$ cat config.mk
export PLATFORM = ihp-sg13g2
export DESIGN_NAME = pid_sequencer
export DESIGN_NICKNAME = d
export VERILOG_FILES = /design/src/rtl/pid_pkg.sv /design/src/rtl/pid_tick_gen.sv /design/src/rtl/pid_sequencer.sv
export SDC_FILE = /design/constraint.sdc
export NUM_CORES = 1
export LEC_CHECK = 0
export BUFFER_PORTS_ARGS = -buffer_cell sg13g2_buf_1
export CAP_MARGIN = 20
export CORE_UTILIZATION = 54
export DETAILED_ROUTE_END_ITERATION = 7
export PLACE_DENSITY = 0.86
export SLEW_MARGIN = 15
export SYNTH_ARGS = -nofsm -noshare
export SYNTH_HDL_FRONTEND = slang
export SYNTH_HIERARCHICAL = 1
export SYNTH_SLANG_ARGS = --single-unit
$ cat constraint.sdc
create_clock -name clock -period 3.3 [get_ports clock]
set_clock_uncertainty 0.15 [all_clocks]
set_input_delay 0.66 -clock clock [delete_from_list [all_inputs] [get_ports clock]]
set_output_delay 0.66 -clock clock [all_outputs]
set_load 0.02 [all_outputs]
$ cat src/rtl/pid_pkg.sv
// Shared types and constants for the PID control-side sequencer.
package pid_pkg;

    localparam int PID_D_WIDTH = 18;

    typedef logic signed [PID_D_WIDTH-1:0] pid_data_t;

    typedef enum logic [2:0] {
        S_IDLE,
        S_LOAD,
        S_WAIT,
        S_SAMPLE,
        S_ITER,
        S_EMIT
    } state_t;

    // Gain register addresses on the PID write port.
    localparam logic [1:0] KP  = 2'd0;
    localparam logic [1:0] KI  = 2'd1;
    localparam logic [1:0] KD1 = 2'd2;
    localparam logic [1:0] KD2 = 2'd3;

endpackage

$ cat src/rtl/pid_tick_gen.sv
// Sample-period counter: counts 0..P-1 (P = max(period, 2)) and flags the last count.
module pid_tick_gen
    import pid_pkg::*;
#(
    parameter int CNT_WIDTH = 16
) (
    input  logic                 clock,
    input  logic                 reset,
    input  logic                 clear,
    input  logic                 run,
    input  logic [CNT_WIDTH-1:0] period,
    output logic                 tick
);

    logic [CNT_WIDTH-1:0] count;
    logic [CNT_WIDTH-1:0] limit;
    logic [CNT_WIDTH-1:0] period_m1;

    always_comb begin
        period_m1 = (period < CNT_WIDTH'(2)) ? CNT_WIDTH'(1) : period - CNT_WIDTH'(1);
    end

    assign tick = run && !clear && (count == limit);

    // The limit is only reloaded at a wrap or while cleared, so a period
    // change never truncates the interval in progress.
    always_ff @(posedge clock or posedge reset) begin
        if (reset) begin
            count <= '0;
            limit <= CNT_WIDTH'(1);
        end else if (clear || tick) begin
            count <= '0;
            limit <= period_m1;
        end else if (run) begin
            count <= count + CNT_WIDTH'(1);
        end
    end

endmodule

$ cat src/rtl/pid_sequencer.sv
// Control front end for the PID datapath: gain loading, periodic measurement
// fetch, iterate strobe and result emission with overrun detection.
module pid_sequencer
    import pid_pkg::*;
#(
    parameter int D_WIDTH   = 18,
    parameter int CNT_WIDTH = 16
) (
    input  logic                      clock,
    input  logic                      reset,
    input  logic                      enable,
    input  logic [CNT_WIDTH-1:0]      period,
    input  logic                      cfg_valid,
    output logic                      cfg_ready,
    input  logic signed [D_WIDTH-1:0] cfg_kp,
    input  logic signed [D_WIDTH-1:0] cfg_ki,
    input  logic signed [D_WIDTH-1:0] cfg_kd1,
    input  logic signed [D_WIDTH-1:0] cfg_kd2,
    input  logic signed [D_WIDTH-1:0] target,
    input  logic                      meas_valid,
    output logic                      meas_ready,
    input  logic signed [D_WIDTH-1:0] meas_data,
    output logic                      pid_resetn,
    output logic                      pid_write_enable,
    output logic [D_WIDTH-1:0]        pid_reg_addr,
    output logic signed [D_WIDTH-1:0] pid_reg_data,
    output logic                      pid_iterate_enable,
    output logic signed [D_WIDTH-1:0] pid_target,
    output logic signed [D_WIDTH-1:0] pid_measurement,
    input  logic signed [D_WIDTH-1:0] pid_out,
    output logic                      out_valid,
    output logic signed [D_WIDTH-1:0] out_data,
    output logic                      overrun
);

    state_t                    state;
    state_t                    state_next;
    logic [1:0]                idx;
    logic [1:0]                idx_next;
    logic                      tick;
    logic                      cfg_accept;
    logic                      xfer;
    logic                      overrun_next;
    logic [1:0]                rst_sync;
    logic signed [D_WIDTH-1:0] out_hold;
    logic signed [D_WIDTH-1:0] shadow [4];

    assign cfg_accept = cfg_valid && cfg_ready;
    assign xfer       = meas_valid && meas_ready;

    pid_tick_gen #(
        .CNT_WIDTH (CNT_WIDTH)
    ) u_tick_gen (
        .clock  (clock),
        .reset  (reset),
        .clear  (state == S_IDLE),
        .run    (enable),
        .period (period),
        .tick   (tick)
    );

    // NOTE: every variable gets a default before the case so no path leaves
    // it unassigned; otherwise synthesis infers a latch.
    always_comb begin
        state_next = state;
        idx_next   = idx;
        case (state)
            S_IDLE: begin
                if (cfg_accept) begin
                    state_next = S_LOAD;
                    idx_next   = 2'd0;
                end else if (enable) begin
                    state_next = S_WAIT;
                end
            end
            S_LOAD: begin
                idx_next = idx + 2'd1;
                if (idx == 2'd3) begin
                    state_next = enable ? S_WAIT : S_IDLE;
                end
            end
            S_WAIT: begin
                if (cfg_accept) begin
                    state_next = S_LOAD;
                    idx_next   = 2'd0;
                end else if (tick) begin
                    state_next = S_SAMPLE;
                end else if (!enable) begin
                    state_next = S_IDLE;
                end
            end
            S_SAMPLE: begin
                if (xfer) begin
                    state_next = S_ITER;
                end else if (!enable) begin
                    state_next = S_IDLE;
                end
            end
            S_ITER:  state_next = S_EMIT;
            S_EMIT:  state_next = enable ? S_WAIT : S_IDLE;
            default: state_next = S_IDLE;
        endcase
    end

    // A tick is lost whenever it cannot start a sample; a cfg accept clears
    // the flag unless it is itself the reason the tick was lost.
    always_comb begin
        if (cfg_accept) begin
            overrun_next = tick;
        end else begin
            overrun_next = overrun || (tick && (state != S_WAIT));
        end
    end

    // NOTE: sequential state uses non-blocking assignments so every register
    // samples pre-edge values regardless of statement or process order.
    always_ff @(posedge clock or posedge reset) begin
        if (reset) begin
            state              <= S_IDLE;
            idx                <= 2'd0;
            cfg_ready          <= 1'b0;
            meas_ready         <= 1'b0;
            pid_write_enable   <= 1'b1;
            pid_reg_addr       <= '0;
            pid_reg_data       <= '0;
            pid_iterate_enable <= 1'b0;
            pid_target         <= '0;
            pid_measurement    <= '0;
            out_valid          <= 1'b0;
            out_hold           <= '0;
            overrun            <= 1'b0;
        end else begin
            state              <= state_next;
            idx                <= idx_next;
            cfg_ready          <= (state_next == S_IDLE) || (state_next == S_WAIT);
            meas_ready         <= (state_next == S_SAMPLE);
            pid_write_enable   <= (state_next != S_LOAD);
            pid_iterate_enable <= (state_next == S_ITER);
            out_valid          <= (state_next == S_EMIT);
            overrun            <= overrun_next;
            if (state_next == S_LOAD) begin
                pid_reg_addr <= D_WIDTH'(idx_next);
                // The shadow copy is written on this same edge, so the first
                // word comes straight from the config bus.
                pid_reg_data <= cfg_accept ? cfg_kp : shadow[idx_next];
            end else begin
                pid_reg_addr <= '0;
                pid_reg_data <= '0;
            end
            if (xfer) begin
                pid_measurement <= meas_data;
                pid_target      <= target;
            end
            if (state == S_EMIT) begin
                out_hold <= pid_out;
            end
        end
    end

    // NOTE: the shadow gains are storage, not control: they are always
    // written on accept before LOAD reads them, so they carry no reset.
    always_ff @(posedge clock) begin
        if (cfg_accept) begin
            shadow[KP]  <= cfg_kp;
            shadow[KI]  <= cfg_ki;
            shadow[KD1] <= cfg_kd1;
            shadow[KD2] <= cfg_kd2;
        end
    end

    always_ff @(posedge clock or posedge reset) begin
        if (reset) begin
            rst_sync <= 2'b00;
        end else begin
            rst_sync <= {rst_sync[0], 1'b1};
        end
    end

    assign pid_resetn = rst_sync[1];

    // The PID result is only valid after the ITER edge, so it is passed
    // through during EMIT and held afterwards.
    assign out_data = out_valid ? pid_out : out_hold;

endmodule

==> impl_metrics.toml, run 1 <==
[clock_tree]
holdBufCountCts = 0
tritoncts = "done"
h-tree-depth = 5
path_clk_slew_ns = 0.03
clockBufferDepth = 3
cts_setup_buffers = 0
cts_buffers = 49
insertion_delay_ns = 0.37
cts.sinks = 191
root_buffer = "buf_8"
cts_resized = 0

[floorplan]
ios = 244
die_y_um = 208
core_um2 = 29300
dieWidth_um = 208
core.rowCount = 45
die_area_um2 = 43100
taps = 0
initial_utilization_pct = 54.9

[synthesis]
yosys.area_share.simple_pct = 6.67
synth_compound_area_share_pct = 3.77
synth_commonest_cells = "197 x mux2_1, 191 x dfrbpq_1, 33 x nand2_1"
syn_area_per_cell_um2 = 23.6
synth_area_leaders = "dfrbpq_1 58%, mux2_1 22%, xor2_1 2.3%"
synth.most_common_cell = "mux2_1"
ys_ff_latch = 191
synth.cell_area_um2 = 16100
synthXorXnorAreaFrac_pct = 3.61
synth_comb_area_leader = "multiplexers"
ys_seq_area_share_pct = 58.1
yosys-mux-area-fraction_pct = 22.2
synthFlopType = "dfrbpq_1"
synth_cell_types = 35
syn_inst = 681
ys.warnings.count = 4
yosys.area.top_type_share_pct = 58.1
synth_area_leader_cell = "dfrbpq_1"

[worst_setup_path]
r2r_start = "u_tick_gen/count[8]"
cp.arrival_ns = 2.20
r2r_slack_ns = 1.19
crit_type = "reg2reg"
reg2reg_depth = 9
r2r-end = "pid_reg_data[12]"
crit_required_ns = 3.39
end_kind = "flop"
path_max_fanout = 8
worst_setup_path_start_kind = "flop"

[grt]
top_usage_layer = "Metal2"
grt_util_metal2_pct = 21.7
antenna_found_initial = 0
overflow = 0
grtUsagemetal3_pct = 14.3
grt_pass1_vias = 6393
metal4_usage_pct = 0
grt_pass1_wl_mm = 43.7
grt_start_max_net_pins = 17
grt.total_usage_pct = 8.82

[sta]
final-setup-viol-count = 0
drv_fanout = 1
timing.setup.tns_ns = 0
max_freq_mhz = 473
fin_crit_sh_pct = 64.0
rsz0062_at_grt = "false"
min_period_ns = 2.11
maxSlewViolCount = 0
worst_slew_pin_slew_ns = 0.411
slew_headroom_pct = 83.6
final_hold_viol_count = 0

[place]
dpl.cell_count = 1001
hpwl_mm = 22.9
portBuffers = 227
globalplace.congestion = 0.536

[worst_hold_path]
hp-start = "rst_sync[0]"
hold_path_depth = 0
hp-class = "reg2reg"
min_to = "rst_sync[1]"

[detailed_routing]
first_iter_violations = 235
wire_per_inst_um = 27.5
wirelength_mm = 28.9
drtAntennaViolNets = 0
vias = 5822
drc = 0
vias_per_cell = 5.54
dr.pass1.iters = 4

[power]
p_per_area_nw_per_um2 = 475
leakagePower_nw = 752
ir_drop_v = 0.00400
power_mw = 9.28

[final_layout]
nets = 1199
antenna_cells = 0
syn_to_final_growth_pct = 21.4
stdcell_count = 1051
layout-drive-gt1-share_pct = 6.18
fin_util_pct = 66.7

[outcome]
violations = "fanout limit"
status = "complete, but fails checks"

[flow_run]
cap_violations = 0
==> report_power, final <==
| part | internal, mW | switching [mW] |
|---|---|---|
| Combinational | 1.23 | 1.12 |
| Sequential | 4.47 | 0.338 |
| Clock | 1.44 | 0.677 |
| Total | 7.14 | 2.14 |
==> cell type report <==
type	instances	area, um^2
repair buffers	289	2100
fillers	1320	9770
flip-flops and latches	191	9360
inverters	16	90.7
clock inverters	1	5.44
tie cells	89	646
clock buffers	49	1500
multi-input cells	416	5840
==> registers in the layout, summed over array words and instances, names as in the netlist, 2 cells and up <==
name,count
shadow,72
u_tick_gen/limit,16
rst_sync,2
state,3
u_tick_gen/count,16
pid_reg_addr,2
pid_measurement,18
out_hold,18
pid_target,18
pid_reg_data,18
idx,2
==> worst max-delay path: stages, from the launching register on <==
cell	delay (ns)
dfrbpq_1	0.24
xor2_1	0.13
nor4_1	0.32
nand2_1	0.11
nor3_1	0.20
o21ai_1	0.11
nand3_1	0.08
nand3b_1	0.30
buf_1	0.24
a21oi_1	0.09
==> stage by stage <==
stage,setup slack (ns),hold slack (ns),cell area (um^2)
after floorplan,0.777,0.0336,16700
after global routing,0.985,0.0423,19500
final,1.19,0.0396,19500
after global placement,0.946,0.0339,18000
after CTS,1.16,0.0403,19500
after detailed placement,0.909,0.0345,18000
==> how the worst max path moves through the flow <==
stage                        startpoint               end  slack (ns)  cells after the start
global placement              cfg_valid      shadow[3][1]        0.95                      8
CTS                 u_tick_gen/count[7]  pid_reg_data[12]        1.16                      9
global route        u_tick_gen/count[7]   pid_reg_data[8]        0.98                      9
floorplan                         reset         cfg_ready        0.78                      1
finish              u_tick_gen/count[8]  pid_reg_data[12]        1.19                      9
detailed placement            cfg_valid      shadow[2][3]        0.91                      8
==> kinds of logic after synthesis <==
kind of cell	after synthesis
compound gates	60
simple gates	119
buf+inv	72
xor+xnor	40
other cells	2
flops	191
mux	197
==> layout by cell type, fill, tap and decap left out, types with 4 or more instances in the layout <==
cell	n
mux2_1	197
o21ai_1	10
a22oi_1	20
xnor2_1	14
nand3b_1	5
tiehi	73
nor2_1	30
tielo	16
nand4_1	8
dfrbpq_1	191
nand2_1	33
buf_8	33
buf_1	289
nor3_1	9
a21oi_1	25
nand3_1	9
nor4_1	4
xor2_1	26
inv_1	15
buf_16	16
==> per-layer routing <==
layer	routed length, um	part of all wire (%)
Metal2	15800	55
Metal3	12900	44
Metal4	274	0.95
Metal5	0	0
Power figures use the tool's default switching activity.
==> run 2: changes to the inputs <==
Settings changed: ABC_AREA from default to 1, CORE_UTILIZATION 54 to 49, PLACE_DENSITY 0.86 to 0.82.
Clock period 3.3 ns to 1.9 ns, I/O delays scaled along.
==> impl_metrics.toml, run 2 <==
[worst_setup_path]
path_max_fanout = 5
slowest_stage = "dfrbpq_2"
crit_required_ns = 2.00
cp_cell_sequence = "nor3_2 > inv_1 > nand2_1 > a21oi_1 > nand4_1 > nor4_2 > inv_1 > nand2_1 > nand2_1 > nand3_1 > nor2b_2 > nor2_2 > buf_1 > nand3b_1 > a21oi_2"
reg2reg_depth = 15
worst_path_most_repeated_cell = "nand2_1"
crit_start = "state[2]"
worst_setup_path_start_kind = "flop"
slowest_delay_ns = 0.22
r2r-end = "pid_reg_data[8]"
crit_type = "reg2reg"
end_kind = "flop"
r2r_slack_ns = 0.08
path_delay_family = "simple AND/OR/NAND/NOR gates"
cp.arrival_ns = 1.91
r2r_start = "state[2]"
path_buf_inv = 3

[synthesis]
yosys.area_share.simple_pct = 20.6
synth.most_common_cell = "dfrbpq_1"
synth_area_leaders = "dfrbpq_1 55%, mux2_1 9.6%, nand2_1 7.8%"
synthXorXnorAreaFrac_pct = 1.11
synth_comb_area_leader = "simple AND/OR/NAND/NOR gates"
synth_cell_types = 36
ys.warnings.count = 4
synth_compound_area_share_pct = 5.86
ys_ff_latch = 191
synth_area_leader_cell = "dfrbpq_1"
yosys.area.top_type_share_pct = 55.2
syn_area_per_cell_um2 = 17.5
synthFlopType = "dfrbpq_1"
synth.cell_area_um2 = 16900
ys_seq_area_share_pct = 55.2
synth_commonest_cells = "191 x dfrbpq_1, 182 x nand2_1, 90 x mux2_1, 90 x nand3_1, 84 x inv_1"
syn_inst = 970
yosys-mux-area-fraction_pct = 9.63

[sta]
final_hold_viol_count = 0
worst_slew_pin_slew_ns = 0.245
final-setup-viol-count = 0
drv_fanout = 1
slew_headroom_pct = 90.2
max_freq_mhz = 550
min_period_ns = 1.82
fin_crit_sh_pct = 95.7
timing.setup.tns_ns = 0
maxSlewViolCount = 0

[clock_tree]
cts_buffers = 49
holdBufCountCts = 0
cts.sinks = 191
h-tree-depth = 5
tritoncts = "done"
root_buffer = "buf_8"
clockBufferDepth = 3
insertion_delay_ns = 0.37
path_clk_slew_ns = 0.03

[final_layout]
final_common_cell = "buf_1"
largest_reg_flops = 72
final_cell_mix = "314 x buf_1, 189 x dfrbpq_1, 182 x nand2_1, 90 x mux2_1, 90 x nand3_1"
antenna_cells = 0
fin_area_um2 = 20800
nets = 1520
layout-drive-gt1-share_pct = 7.14
fin_util_pct = 61.8
regMostFlops = "shadow"
n_fill_cell = 1682
syn_to_final_growth_pct = 22.5

[place]
hpwl_mm = 27.6
post_dp_cell_area_um2 = 19200
globalplace.congestion = 0.525
portBuffers = 227

[power]
ir_drop_v = 0.0126
leakagePower_nw = 940
p_per_area_nw_per_um2 = 807

[detailed_routing]
vias = 7603
drtAntennaViolNets = 0
vias_per_cell = 5.54
drc = 0
wire_per_inst_um = 24.5
dr.pass1.iters = 4
wirelength_mm = 33.6
first_iter_violations = 309

[outcome]
violations = "fanout limit"
status = "complete, but fails checks"

[grt]
overflow = 0
antenna_found_initial = 0
grt_util_metal2_pct = 21.5
grt.total_usage_pct = 8.98
grt_start_max_net_pins = 17
top_usage_layer = "Metal2"
metal4_usage_pct = 0.378
grt_pass1_wl_mm = 51.4
grt_pass1_vias = 7776
grtUsagemetal3_pct = 14.7

[floorplan]
initial_utilization_pct = 50.4
core.rowCount = 48
taps = 0
ios = 244
die_area_um2 = 48800
die_y_um = 221
dieWidth_um = 221
core_um2 = 33600

[worst_hold_path]
min_to = "out_hold[8]"
hold_path_depth = 3
hp-class = "in2reg"
hp-start = "pid_out[8]"

[flow_run]
cap_violations = 0
[run 2: cell type report]
| type | instances | area, um^2 | area share (%) |
|---|---|---|---|
| flip-flops and latches | 191 | 9360 | 45.1 |
| clock buffers | 49 | 1500 | 7.24 |
| repair buffers | 331 | 2450 | 11.8 |
| clock inverters | 1 | 5.44 | 0.0262 |
| multi-input cells | 625 | 6320 | 30.4 |
| inverters | 86 | 477 | 2.30 |
| tie cells | 89 | 646 | 3.11 |
[run 2: where the power goes]
group | switching [mW] | internal, mW | total (mW)
Sequential | 0.575 | 7.73 | 8.30
Clock | 1.19 | 2.50 | 3.69
Combinational | 2.75 | 2.01 | 4.75
[run 2: cell families (layout without fill, tap and decap cells)]
kind of cell              count (synthesis)  count (layout)
DFF                                     191             191
muxes                                    90              90
xor gates and xnor gates                 13              13
other                                     2              89
and+or+nand+nor                         417             417
AOI/OAI and AO/OA                       105             105
buffers and inverters                   152             467
[run 2: worst max-delay path by stage]
stage	cells past startpoint	slack [ns]	end
after global placement	14	0.007	pid_reg_data[9]
final	15	0.08	pid_reg_data[8]
after global routing	15	-0.0007	pid_reg_data[2]
after detailed placement	14	-0.05	pid_reg_data[8]
after floorplan	14	0.24	pid_reg_data[8]
after CTS	15	0.06	pid_reg_data[8]
[run 2: routing by layer]
layer   part of all wire [%]  wire [um]  up-vias
Metal5                     0          0        -
Metal4                   3.7       1260        0
Metal3                    46      15500      183
Metal2                    50      16900     3377
Metal1                     -          -     4043
[run 2: per-stage QoR]
step | power, mW | setup slack (ns) | hold WS [ns] | instances
finish | 16.8 | 0.0825 | 0.0450 | 1372
global route | 17.6 | -0.000709 | 0.0116 | 1372
CTS | 16.8 | 0.0629 | 0.0180 | 1371
detailed placement | 13.1 | -0.0486 | 0.0416 | 1321
global placement | 12.9 | 0.00716 | 0.0359 | 1321
floorplan | 12.0 | 0.238 | 0.0336 | 1057
[run 2: timing repair]
action	in CTS	in global routing
setup endpoints to repair	0	17
gates resized for setup	0	5
setup buffers	0	1
[run 2: worst min-delay path, delay by kind of cell]
kind,cells,cell delay [ns]
and+or+nand+nor,1,0.04
AOI/OAI and AO/OA,1,0.04
buffers and inverters,1,0.06
